File: src/rtl/spdif_pkg.sv
`default_nettype none
// ============================================================================
// Module   : spdif_pkg
// Brief    : Shared S/PDIF frame geometry, preamble patterns, channel-status map
// Revision : 1.0
// ============================================================================
package spdif_pkg;

    localparam int HALFCELLS_PER_FRAME = 128;
    localparam int FRAMES_PER_BLOCK    = 192;

    localparam logic [6:0] HC_LAST = 7'(HALFCELLS_PER_FRAME - 1);
    localparam logic [7:0] FR_LAST = 8'(FRAMES_PER_BLOCK - 1);

    // Transmitted MSB first, relative to a preceding line level of 0
    localparam logic [7:0] PREAMBLE_B = 8'b1110_1000;
    localparam logic [7:0] PREAMBLE_M = 8'b1110_0010;
    localparam logic [7:0] PREAMBLE_W = 8'b1110_0100;

    localparam logic [7:0] CS_BIT_COPY  = 8'd2;
    localparam logic [7:0] CS_BIT_RATE  = 8'd24;
    localparam logic [7:0] CS_BIT_FIXED = 8'd32;

    localparam logic [4:0] SLOT_DATA_FIRST = 5'd4;
    localparam logic [4:0] SLOT_V          = 5'd28;
    localparam logic [4:0] SLOT_U          = 5'd29;
    localparam logic [4:0] SLOT_C          = 5'd30;
    localparam logic [4:0] SLOT_P          = 5'd31;

    typedef enum logic [1:0] {
        PRE_B = 2'd0,
        PRE_M = 2'd1,
        PRE_W = 2'd2
    } preamble_e;

    typedef struct packed {
        logic [23:0] left;
        logic [23:0] right;
        logic        v;
    } hold_t;

    function automatic logic [7:0] preamble_pattern(input preamble_e kind);
        logic [7:0] pat;
        case (kind)
            PRE_B:   pat = PREAMBLE_B;
            PRE_M:   pat = PREAMBLE_M;
            default: pat = PREAMBLE_W;
        endcase
        return pat;
    endfunction

endpackage
`default_nettype wire

File: src/rtl/spdif_cs_rom.sv
`default_nettype none
// ============================================================================
// Module   : spdif_cs_rom
// Brief    : Channel-status bit lookup for one frame of the 192-frame block
// Revision : 1.0
// ============================================================================
module spdif_cs_rom
    import spdif_pkg::*;
(
    input  logic [7:0] frame_idx_i,
    input  logic [3:0] rate_code_i,
    input  logic       copy_permit_i,
    output logic       c_bit_o
);

    always_comb begin
        c_bit_o = 1'b0;
        if (frame_idx_i == CS_BIT_COPY) begin
            c_bit_o = copy_permit_i;
        end else if (frame_idx_i >= CS_BIT_RATE && frame_idx_i < CS_BIT_RATE + 8'd4) begin
            // Rate field starts on a multiple of 4, so the low bits index the code
            c_bit_o = rate_code_i[frame_idx_i[1:0]];
        end else if (frame_idx_i == CS_BIT_FIXED) begin
            c_bit_o = 1'b1;
        end
    end

endmodule
`default_nettype wire

File: src/rtl/spdif_frame_encoder.sv
`default_nettype none
// ============================================================================
// Module   : spdif_frame_encoder
// Brief    : 24-bit stereo S/PDIF frame builder with biphase-mark line coding
// Revision : 1.0
// ============================================================================
module spdif_frame_encoder
    import spdif_pkg::*;
#(
    parameter logic CS_COPY_PERMIT = 1'b1
) (
    input  logic        clk,
    input  logic        rst_n,
    input  logic [23:0] sample_left,
    input  logic [23:0] sample_right,
    input  logic        sample_valid,
    input  logic        validity,
    input  logic [3:0]  sample_rate_code,
    output logic        sample_ready,
    output logic        spdif_out,
    output logic        block_start,
    output logic        underrun
);

    logic [6:0] hc_q,   hc_d;
    logic [7:0] fr_q,   fr_d;
    logic       out_q,  out_d;
    logic       pol_q,  pol_d;
    logic       bs_q,   bs_d;
    logic       und_q,  und_d;
    logic [3:0] rate_q, rate_d;
    hold_t      hold_q, hold_d;

    logic        w_last_hc;
    logic        w_last_fr;
    logic [4:0]  w_slot;
    logic [4:0]  w_data_idx;
    logic [23:0] w_word;
    logic        w_c_bit;
    logic        w_parity;
    logic        w_bit;
    logic        w_in_pre;
    logic [2:0]  w_pre_idx;
    preamble_e   w_pre_kind;
    logic [7:0]  w_pattern;
    logic        w_pol;

    spdif_cs_rom u_cs_rom (
        .frame_idx_i   (fr_q),
        .rate_code_i   (rate_q),
        .copy_permit_i (CS_COPY_PERMIT),
        .c_bit_o       (w_c_bit)
    );

    assign w_last_hc    = (hc_q == HC_LAST);
    assign w_last_fr    = (fr_q == FR_LAST);
    assign sample_ready = rst_n & w_last_hc;

    assign spdif_out   = out_q;
    assign block_start = bs_q;
    assign underrun    = und_q;

    // Payload bit carried by the current slot
    always_comb begin
        w_slot     = hc_q[5:1];
        w_data_idx = w_slot - SLOT_DATA_FIRST;
        w_word     = hc_q[6] ? hold_q.right : hold_q.left;
        w_parity   = ^{w_c_bit, 1'b0, hold_q.v, w_word};
        if (w_slot == SLOT_P) begin
            w_bit = w_parity;
        end else if (w_slot == SLOT_C) begin
            w_bit = w_c_bit;
        end else if (w_slot == SLOT_U) begin
            w_bit = 1'b0;
        end else if (w_slot == SLOT_V) begin
            w_bit = hold_q.v;
        end else begin
            w_bit = w_word[w_data_idx];
        end
    end

    // Line level for the half-cell addressed by hc_q; registered into out_q
    always_comb begin
        w_in_pre  = (hc_q[5:3] == 3'd0);
        w_pre_idx = hc_q[2:0];
        if (hc_q[6]) begin
            w_pre_kind = PRE_W;
        end else if (fr_q == 8'd0) begin
            w_pre_kind = PRE_B;
        end else begin
            w_pre_kind = PRE_M;
        end
        w_pattern = preamble_pattern(w_pre_kind);
        // The whole preamble is inverted by the level held just before it starts
        w_pol = (w_pre_idx == 3'd0) ? out_q : pol_q;
        pol_d = w_in_pre ? w_pol : pol_q;

        if (w_in_pre) begin
            out_d = w_pattern[3'd7 - w_pre_idx] ^ w_pol;
        end else if (!hc_q[0] || w_bit) begin
            out_d = ~out_q;
        end else begin
            out_d = out_q;
        end
    end

    always_comb begin
        hc_d   = hc_q + 7'd1;
        fr_d   = fr_q;
        rate_d = rate_q;
        hold_d = hold_q;
        bs_d   = (hc_q == 7'd0) && (fr_q == 8'd0);
        und_d  = w_last_hc && !sample_valid;
        if (w_last_hc) begin
            fr_d = w_last_fr ? 8'd0 : fr_q + 8'd1;
            if (w_last_fr) begin
                rate_d = sample_rate_code;
            end
            if (sample_valid) begin
                hold_d.left  = sample_left;
                hold_d.right = sample_right;
                hold_d.v     = ~validity;
            end else begin
                hold_d.left  = 24'd0;
                hold_d.right = 24'd0;
                hold_d.v     = 1'b1;
            end
        end
    end

    always_ff @(posedge clk) begin
        if (!rst_n) begin
            hc_q         <= 7'd0;
            fr_q         <= 8'd0;
            out_q        <= 1'b0;
            pol_q        <= 1'b0;
            bs_q         <= 1'b0;
            und_q        <= 1'b0;
            rate_q       <= 4'd0;
            hold_q.left  <= 24'd0;
            hold_q.right <= 24'd0;
            hold_q.v     <= 1'b1;
        end else begin
            hc_q   <= hc_d;
            fr_q   <= fr_d;
            out_q  <= out_d;
            pol_q  <= pol_d;
            bs_q   <= bs_d;
            und_q  <= und_d;
            rate_q <= rate_d;
            hold_q <= hold_d;
        end
    end

endmodule
`default_nettype wire

File: config.mk
export PLATFORM = asap7
export DESIGN_NAME = spdif_frame_encoder
export DESIGN_NICKNAME = d
export VERILOG_FILES = /design/src/rtl/spdif_pkg.sv /design/src/rtl/spdif_cs_rom.sv /design/src/rtl/spdif_frame_encoder.sv
export SDC_FILE = /design/constraint.sdc
export NUM_CORES = 1
export LEC_CHECK = 0
export BUFFER_PORTS_ARGS = -buffer_cell BUFx2_ASAP7_75t_R
export CORE_MARGIN = 1.5
export CORE_UTILIZATION = 55
export CORNER = BC
export CTS_BUF_LIST = BUFx16f_ASAP7_75t_R
export DETAILED_ROUTE_END_ITERATION = 16
export PLACE_DENSITY = 0.84
export SYNTH_ARGS = -nofsm -noshare
export SYNTH_HDL_FRONTEND = slang
export SYNTH_SLANG_ARGS = --single-unit
File: constraint.sdc
# times in ps, capacitances in fF
create_clock -name clk -period 720 [get_ports clk]
set_input_delay 108 -clock clk [delete_from_list [all_inputs] [get_ports clk]]
set_output_delay 108 -clock clk [all_outputs]
set_load 3 [all_outputs]
# ---- Word-level counts from Yosys, hierarchy flattened
# Cells that the tools add are included.
dict set report totals {
  register_bits 72
  output_inout_bits 4
  elab_cells 68
}
dict set report op_classes {
  n_addsub 4
  order_cmp 5
  n_eq_ne 9
  muxes 22
  n_bitwise 4
  reduce_logical 14
}
# operator count
set ops {}
lappend ops {{two-way mux 49 bit} 1}
lappend ops {{parity 27 bit} 1}
lappend ops {{two-way mux 24 bit} 1}
lappend ops {{equality test 5 bit (second input constant)} 4}
lappend ops {{two-way mux 1 bit} 14}
lappend ops {{adder 8 x 1 -> 8 bit (second input constant)} 1}
lappend ops {{equality test 8 x 2 -> 1 bit (second input constant)} 1}
lappend ops {{equality test 8 x 6 -> 1 bit (second input constant)} 1}
lappend ops {{equality test 8 bit (second input constant)} 1}
lappend ops {{greater-or-equal comparator 8 x 5 -> 1 bit (second input constant)} 1}
lappend ops {{logical NOT 8 bit} 1}
lappend ops {{less-than comparator 8 x 5 -> 1 bit (second input constant)} 1}
lappend ops {{two-way mux 8 bit} 1}
lappend ops {{one-hot mux 4 bit (2 select lines)} 1}
lappend ops {{adder 7 x 1 -> 7 bit (second input constant)} 1}
lappend ops {{equality test 7 bit (second input constant)} 1}
lappend ops {{logical NOT 7 bit} 1}
lappend ops {{logical NOT 3 bit} 2}
lappend ops {{less-than comparator 5 x 6 -> 1 bit (second input constant)} 1}
lappend ops {{binary-select mux 1 bit (select 5 bit)} 1}
lappend ops {{subtractor 5 x 3 -> 5 bit (second input constant)} 1}
lappend ops {{less-than comparator 3 x 4 -> 1 bit (second input constant)} 1}
lappend ops {{binary-select mux 1 bit (select 3 bit)} 1}
lappend ops {{logical AND 1 bit} 3}
lappend ops {{other kinds (13)} 15}

# ---- Longest topological paths before layout
# Gate-level depths: netlist (run 1).
dict set report logic_depth {
  depth_word 10
  mapped_depth 13
}

# ---- Cells and area by module
# Synthesis (run 1) repeated with hierarchy kept, for this count alone.
dict set report unflattened {
  cells_unflattened 471
  area_unflattened_um2 59.559
}
# module instances cells_each area_per_inst_um2 seq_area_each_um2
set modules_own_cells {}
lappend modules_own_cells {spdif_frame_encoder 1 457 58.233 20.995}
lappend modules_own_cells {spdif_cs_rom 1 14 1.327 0.000}

# ---- Least setup slack after synthesis (run 1)
# Ideal clock, no wire load.
dict set report synth_timing {
  path_kind {register to output}
  start {register hc_q[6]}
  end {output sample_ready}
  arrival_ps 188.5
  setup_slack_ps 423.5
  path_stages_with_launch 8
  cell_sequence {DFFHQNx1 BUFx3 BUFx2 BUFx2 BUFx3 NOR2x1 AND3x1 BUFx2}
}
dict set report synth_between {
  elab_chain_cells 2
}
# item line
set synth_rtl {}
lappend synth_rtl {{start: declaration} spdif_frame_encoder.sv:25} ;# logic [6:0] hc_q, hc_d;
lappend synth_rtl {{start signal: assignment} spdif_frame_encoder.sv:133} ;# hc_q <= 7'd0;
lappend synth_rtl {{start signal: assignment} spdif_frame_encoder.sv:144} ;# hc_q <= hc_d;
lappend synth_rtl {{equality test 7 bit} spdif_frame_encoder.sv:55} ;# assign w_last_hc = (hc_q == HC_LAST);
lappend synth_rtl {{bitwise AND 1 bit} spdif_frame_encoder.sv:57} ;# assign sample_ready = rst_n & w_last_hc;
lappend synth_rtl {{end: declaration} spdif_frame_encoder.sv:19} ;# output logic sample_ready,
# No other way between the ends.

# ---- Final worst setup path (run 1)
dict set report layout_timing {
  start {register hc_q[2]}
  end {output sample_ready}
}
# Same word-level chain as after synthesis.

==> results of run 1 <==
-- metal layers --
metal	routed length, µm	up-vias
M7	0	-
M5	59	0
M3	521	197
M2	351	1961
M4	73	53
M6	0	0
M1	-	1551
-- cell type report --
type                       count  area [µm²]  area share (%)
multi-input combinational    260        28.3            44.9
sequential                    72        21.0            33.3
timing repair buffer          60        4.39            6.95
clock buffer                  11        3.53            5.59
inverter                      66        2.89            4.57
tap                           72        2.10            3.33
clock inverter                 5       0.904            1.43
-- sequential cells by signal, summed over array words and instances, names as in the netlist --
register	flops
hc_q	7
pol_q	1
block_start	1
spdif_out	1
rate_q	4
hold_q	49
fr_q	8
underrun	1
-- cell usage after synthesis (3+ instances only) --
library cell | instances | area [µm²]
AND2x2 | 25 | 2.19
BUFx2 | 24 | 1.75
NOR2x1 | 11 | 0.962
INVx1 | 66 | 2.89
AO32x1 | 50 | 5.83
OAI21x1 | 4 | 0.467
AND3x1 | 17 | 1.49
OA211x2 | 11 | 1.28
DFFHQNx1 | 72 | 21.0
OA21x2 | 22 | 2.25
OR3x1 | 7 | 0.612
OR3x2 | 3 | 0.306
NAND2x1 | 34 | 2.97
XNOR2x2 | 25 | 4.01
BUFx3 | 5 | 0.437
AO21x1 | 22 | 1.92
XOR2x2 | 10 | 1.60
OR4x1 | 3 | 0.306
-- worst min-delay path by stage --
stage              start        end  depth (start not counted)
2_1_floorplan  hold_q[0]  hold_q[0]                          1
3_3_place_gp   hold_q[0]  hold_q[0]                          1
3_5_place_dp   hold_q[0]  hold_q[0]                          1
4_1_cts        hold_q[0]  hold_q[0]                          1
5_1_grt        hold_q[0]  hold_q[0]                          1
6_report       hold_q[0]  hold_q[0]                          1
-- report_power, final --
part / internal, mW / switching (mW) / total [mW]
combinational: 0.0141 / 0.0114 / 0.0256
clock: 0.143 / 0.0761 / 0.219
sequential: 0.154 / 0.00329 / 0.157
total: 0.311 / 0.0908 / 0.402
-- cell families after synthesis --
kind of cell | synth area share (%)
buf+inv | 9.81
flops | 38.4
simple gates | 18.4
compound gates | 23.1
xor+xnor | 10.3
==> results.md, run 1 <==
- Final Core Density: 65.4%
- Setup slack, reg-to-reg: 340 ps
- Total chip power: 0.402 mW
- Number of failing hold endpoints at the final stage: 0
- First-pass GRT wire length: 1620 µm
- Leakage: 43.1 nW
- Worst path slowest cell: AND3x1
- Setup TNS: 0 ps
- CTS Buf Count: 9
- Max incr delay on CP: 94 ps
- Top_reg_cell synth: DFFHQNx1
- Post_cts resized: 0
- Routed WL: 1010 µm
- Slew Viols, Final: 0
- Critical Path Fanout Max: 51
- Async set-or-reset flop fraction in the synthesized netlist: 0%
- Critical path cell sequence: OR4x1 > INVx1 > AND3x1 > BUFx2
- Crit path kind: reg -> out
- #FFs+latches synth: 72
- WL/cell: 1.84 µm
- DRC errors left: 0
- # hold bufs at CTS: 0
- Hold WS: 41.5 ps
- Reg-to-reg critical path endpoint: spdif_out
- # IOs: 60
- Die ar.: 168 µm²
- Worst-Skew Late Latency: 39 ps
- Initial DRC count: 107
- Post-placement cell count: 530
- Status: finished, final reports clean
- DRT Pass-1 Iters: 4
- Clock Sink Count: 72
- Initial Utilization: 56.6%
- Via density: 6.89
- Mapped cell area: 54.7 µm²
- Overall Global Routing Usage: 7.39%
- Max-slew headroom: 26.7%
- Synthesized Nets: 485
- CP required: 612 ps
- Antenna-violating nets left: 0
- Final net count: 525
- DP Wirelength: 745 µm
- Worst setup slack after layout: 294 ps
- Core Region: 96.6 µm²
- Die height: 13.0 µm
- CP arrival: 318 ps
- Die span in x: 13.0 µm
- Max clock buf depth: 2
- Largest net degree at the start of global routing: 52
- Crit. path cell count: 4
- Post-CTS Setup Inserts: 0
- Post-route non-filler standard cell count: 546
- Synthesized area per cell: 0.127 µm²
- CP Launch Type: flip-flop
- Worst slew pin tran: 234 ps
- H-tree depth: 3
- Vias: 3762
- Global Route M2 Usage: 14.5%
- Max-cap violation count: 0
- Peak VDD IR: 2.81 mV
- Worst Setup SP: hc_q[2]
- Fillers: 483
- Pre-CTS setup slack: 316 ps
- # setup viols final: 0
- Post-Synthesis Cells: 429
- I/O Buffers: 59
- Area post-placement: 58.7 µm²
- Yosys warns: 1
- Register area share after synthesis: 38.4%
- Worst setup path end: sample_ready
- P&R area growth vs syn: 15.4%
- Commonest non-fill, non-tap cells in the layout: 72 x DFFHQNx1, 66 x INVx1, 59 x BUFx2
- CTS root buffer: BUFx16f
- RSZ-0062 raised after global routing: false
- Synth cell types: 32
- Maximum clock rate: 2.35 GHz
- Global placement routability congestion: 0.553
- Row count: 36
- Fraction of layout cells with a size suffix above 1: 37.8%
- R2r worst-path depth: 11
- Final period utilization: 59.2%
- Final Instance Area: 63.1 µm²
- Reg-to-Reg Start: hc_q[6]
- CTS tree: done
- Antenna cell count: 0
- Power density over the cells: 6370 nW/µm²
- GRT busiest layer: M3
- Final Skew: 4.26 ps
- Critical path endpoint category: output pin
- HP Class: reg -> reg
- CTS clk-pin slew, worst paths: 9 ps
- CP top delay family: simple AND/OR/NAND/NOR gates
- Post-layout min period: 426 ps
- Grt M3 use: 15.6%
- Grt ovf: 0
- Critical path buffer and inverter count: 2
- Vias in the first global route: 3657
- M4 usage: 2.79%
- Commonest non-fill, non-tap cell in the layout: DFFHQNx1
(Power assumes the default switching activity.)
==> run 2, diff against run 1 <==
- CORE_UTILIZATION: 55 -> 52
- clock period: 720 -> 390 ps (I/O delays scaled with it)
==> results.md, run 2 (synthesis gave the netlist of run 1 again) <==
- Row count: 37
- Final Core Density: 61.1%
- Post-CTS Setup Inserts: 0
- CP required: 418 ps
- Clock Sink Count: 72
- H-tree depth: 3
- Combinational fraction of design power: 7.7%
- Critical Path Fanout Max: 41
- Die height: 13.3 µm
- Fraction of layout cells with a size suffix above 1: 37.9%
- Maximum clock rate: 2.98 GHz
- CP Launch Type: flip-flop
- Peak VDD IR: 3.97 mV
- Max FFs per register: 49
- Routed WL: 1050 µm
- Global placement routability congestion: 0.614
- Reg with most FFs: hold_q
- Antenna cell count: 0
- Power density over the cells: 10900 nW/µm²
- First-pass GRT wire length: 1680 µm
- Post-placement cell count: 536
- Total chip power: 0.677 mW
- Initial DRC count: 102
- Area post-placement: 59.1 µm²
- Initial Utilization: 53.6%
- Sw power: 0.151 mW
- Sequential Power Share: 42.5%
- # hold bufs at CTS: 0
- Post-route non-filler standard cell count: 551
- Fillers: 513
- M2 Wirelength: 361 µm
- Largest regs: hold_q (49), fr_q (8), hc_q (7)
- Number of failing hold endpoints at the final stage: 0
- DRT Pass-1 Iters: 4
- CTS Buf Count: 9
- Vias in the first global route: 3606
- P&R area growth vs syn: 14.0%
- Power Internal: 0.526 mW
- Largest net degree at the start of global routing: 51
- Multi-input gate area: 28.3 µm²
- Commonest non-fill, non-tap cells in the layout: 72 x DFFHQNx1, 67 x INVx1, 59 x BUFx2
- Final net count: 529
- Max clock buf depth: 2
- HP Class: in -> reg
- Critical path endpoint category: flip-flop
- Final period utilization: 86.0%
- Worst setup slack after layout: 54.5 ps
- Grt ovf: 0
- Final Instance Area: 62.3 µm²
- Via density: 7.04
- CTS root buffer: BUFx16f
- Status: finished, final reports clean
- WL/cell: 1.90 µm
- DRC errors left: 0
- Slew Viols, Final: 0
- CP arrival: 364 ps
- Max-cap violation count: 0
- Final Skew: 2.96 ps
- M4 wire len: 92 µm
- Switching Share: 22.2%
- RSZ-0062 raised after global routing: false
- Antenna-violating nets left: 0
- Max-slew headroom: 60.1%
- M3 routed wirelength: 533 µm
- Leakage: 42.8 nW
- Seq. cell area: 21.0 µm²
- DP Wirelength: 787 µm
- Clock share of power: 49.8%
- Setup TNS: 0 ps
- # setup viols final: 0
- I/O Buffers: 59
- Die ar.: 176 µm²
- Vias: 3878
- Hold WS: 29.9 ps
- Crit path kind: reg -> reg
- Core Region: 102 µm²
- Commonest non-fill, non-tap cell in the layout: DFFHQNx1
- Post-layout min period: 336 ps
- # IOs: 60
- CTS clk-pin slew, worst paths: 9 ps
- CTS tree: done
- Overall Global Routing Usage: 7.25%
- Worst slew pin tran: 128 ps
- Die span in x: 13.3 µm
- Pre-CTS setup slack: 57.0 ps
- Worst-Skew Late Latency: 38 ps
- Post_cts resized: 0
[run 2: cell count changes in the layout (fill, tap and decap cells not counted)]
cell / before / now
INVx1: 66 / 67
INVx3: 0 / 2
INVx5: 2 / 0
BUFx16f: 11 / 9
INVx2: 1 / 3
BUFx3: 1 / 5
CKINVDCx5p33: 2 / 0
[run 2: path summary, 6_finish.rpt]
check | depth (start not counted) | slack [ps] | end | startpoint
min reg2reg | 1 | 43 | hold_q[0] | hold_q[0]
min | 2 | 30 | hold_q[0] | validity
max reg2reg | 11 | 54 | spdif_out | hc_q[6]
max | 11 | 54 | spdif_out | hc_q[6]
[run 2: final cells by class]
cell class | instances | share of cell area [%]
Sequential cell | 72 | 33.7
Multi-Input combinational cell | 260 | 45.4
Clock buffer | 9 | 4.63
Inverter | 66 | 4.63
Timing Repair Buffer | 64 | 7.60
Clock inverter | 6 | 0.585
Tap cell | 74 | 3.46
[run 2: metal layers]
metal / part of all wire [%] / track usage (%)
M2: 35 / 14.6
M3: 51 / 14.6
M4: 8.8 / 2.65
M5: 5.5 / 3.53
M6: 0 / 0
M7: 0 / 0
[run 2: power groups by stage]
stage          Combinational (mW)  Sequential (mW)  Clock (mW)
6_report                   0.0518            0.288       0.337
4_1_cts                    0.0519            0.288       0.338
3_5_place_dp               0.0515            0.294           0
2_1_floorplan              0.0379            0.293           0
3_3_place_gp               0.0510            0.294           0
5_1_grt                    0.0540            0.287       0.348
[run 2: worst max-delay path, stage by stage, from the launching register on]
cell      delay (ps)
DFFHQNx1          39
BUFx3             40
INVx1             38
AO21x1            29
XNOR2x2           23
XNOR2x2           25
XOR2x2            24
XNOR2x2           25
XOR2x2            23
AOI221x1          17
AOI21x1           13
OA21x2            17
==> run 3, diff against run 2 <==
- REMOVE_ABC_BUFFERS: not set -> 1
==> results.md, run 3 (synthesis gave the netlist of run 1 again) <==
- HP Class: in -> reg
- Number of failing hold endpoints at the final stage: 0
- CTS Buf Count: 9
- # hold bufs at CTS: 0
- CTS clk-pin slew, worst paths: 9 ps
- DRC errors left: 0
- Post-CTS Setup Inserts: 0
- Leakage: 43.1 nW
- Post-placement cell count: 536
- Critical path endpoint category: output pin
- First-pass GRT wire length: 1650 µm
- Hold WS: 29.2 ps
- Worst Hold End: hold_q[0]
- Max-cap violation count: 0
- Hold Path Cell Cnt: 2
- Critical Path Fanout Max: 51
- DRT Pass-1 Iters: 4
- Clock Sink Count: 72
- Max incr delay on CP: 63 ps
- Commonest non-fill, non-tap cells in the layout: 72 x DFFHQNx1, 68 x INVx1, 59 x BUFx2
- Worst path slowest cell: DFFHQNx1
- CP required: 332 ps
- Post-layout min period: 326 ps
- Slew Viols, Final: 0
- CP most frequent cell: BUFx6f
- Status: finished, final reports clean
- Largest regs: hold_q (49), fr_q (8), hc_q (7)
- Setup slack, reg-to-reg: 66 ps
- Max FFs per register: 49
- Critical path buffer and inverter count: 4
- WL/cell: 1.77 µm
- Peak VDD IR: 5.05 mV
- Antenna-violating nets left: 0
- Critical path cell sequence: BUFx6f > BUFx3 > NOR2x1 > AND3x1 > BUFx6f > BUFx2
- Commonest non-fill, non-tap cell in the layout: DFFHQNx1
- Via density: 6.83
- Crit path kind: reg -> out
- # setup viols final: 0
- Global placement routability congestion: 0.547
- Final net count: 529
- R2r worst-path depth: 9
- DP Wirelength: 695 µm
- Overall Global Routing Usage: 6.97%
- Die ar.: 176 µm²
- Worst-Skew Late Latency: 37 ps
- Initial Utilization: 53.6%
- Max clock buf depth: 2
- Post-route non-filler standard cell count: 551
- Power density over the cells: 10800 nW/µm²
- Core Region: 102 µm²
- Final Instance Area: 62.5 µm²
- Initial DRC count: 133
- Reg with most FFs: hold_q
- CP Launch Type: flip-flop
- Max-slew headroom: 60.8%
- I/O Buffers: 59
- CTS root buffer: BUFx16f
- Maximum clock rate: 3.07 GHz
- Final Skew: 3.10 ps
- CP top delay family: buffers and inverters
- Vias: 3764
- Final period utilization: 83.5%
- P&R area growth vs syn: 14.2%
- Hold_sp: validity
- H-tree depth: 3
- Largest net degree at the start of global routing: 52
- Reg-to-Reg Start: hc_q[3]
- Area post-placement: 59.2 µm²
- Row count: 37
- Post_cts resized: 0
- Routed WL: 973 µm
- Die span in x: 13.3 µm
- Reg-to-reg critical path endpoint: rate_q[0]
- CP arrival: 267 ps
- Fraction of layout cells with a size suffix above 1: 37.7%
- Vias in the first global route: 3620
- # IOs: 60
- Worst slew pin tran: 125 ps
- Die height: 13.3 µm
- CTS tree: done
- Grt ovf: 0
- Antenna cell count: 0
- RSZ-0062 raised after global routing: false
## run 3: per-layer routing
layer  track usage, %  routed length (µm)  vias to the layer above  part of all wire [%]
M1                  -                   -                     1558                     -
M2               14.8                 365                     1957                    38
M5               2.95                  46                        0                   4.7
M3               13.2                 467                      210                    48
M4               3.30                  95                       39                   9.8
M6                  0                   0                        0                     0
M7                  0                   0                        -                     0
## run 3: per-stage QoR
step | TNS [ps] | setup slack (ps) | util, % | total power [mW]
global route | 0 | 54.2 | 61.3 | 0.691
floorplan | -18.6 | -18.6 | - | 0.324
global placement | 0 | 71.8 | 58.1 | 0.345
finish | 0 | 64.3 | 61.3 | 0.676
CTS | 0 | 67.0 | 61.3 | 0.679
detailed placement | 0 | 66.1 | 58.1 | 0.346
## run 3: worst reg2reg max path: stages (launching register included)
cell and delay, ps:
DFFHQNx1 57, OR2x6 31, OR4x1 30, OR3x2 31, OR3x2 31, OR2x2 22
OR3x2 31, OR4x1 47, NAND2x1 14, OA211x2 20
## run 3: how the worst max path moves through the flow
stage | start | end | cells after the start
finish | hc_q[6] | sample_ready | 6
global route | hc_q[6] | spdif_out | 11
CTS | hc_q[6] | spdif_out | 11
detailed placement | hc_q[6] | spdif_out | 11
global placement | hc_q[3] | rate_q[1] | 9
floorplan | hc_q[6] | spdif_out | 10
## run 3: area by class of cell
cell class	instances	area (µm²)
Tap cell	74	2.16
Timing Repair Buffer	64	4.86
Clock inverter	6	0.365
Fill cell	511	39.5
Clock buffer	9	2.89
Multi-Input combinational cell	260	28.3
Inverter	66	2.89
Sequential cell	72	21.0
## run 3: power by group
group	switching, mW	internal (mW)	leakage, nW
combinational	0.0250	0.0265	28.1
clock	0.122	0.214	3.15
sequential	0.00229	0.285	11.8
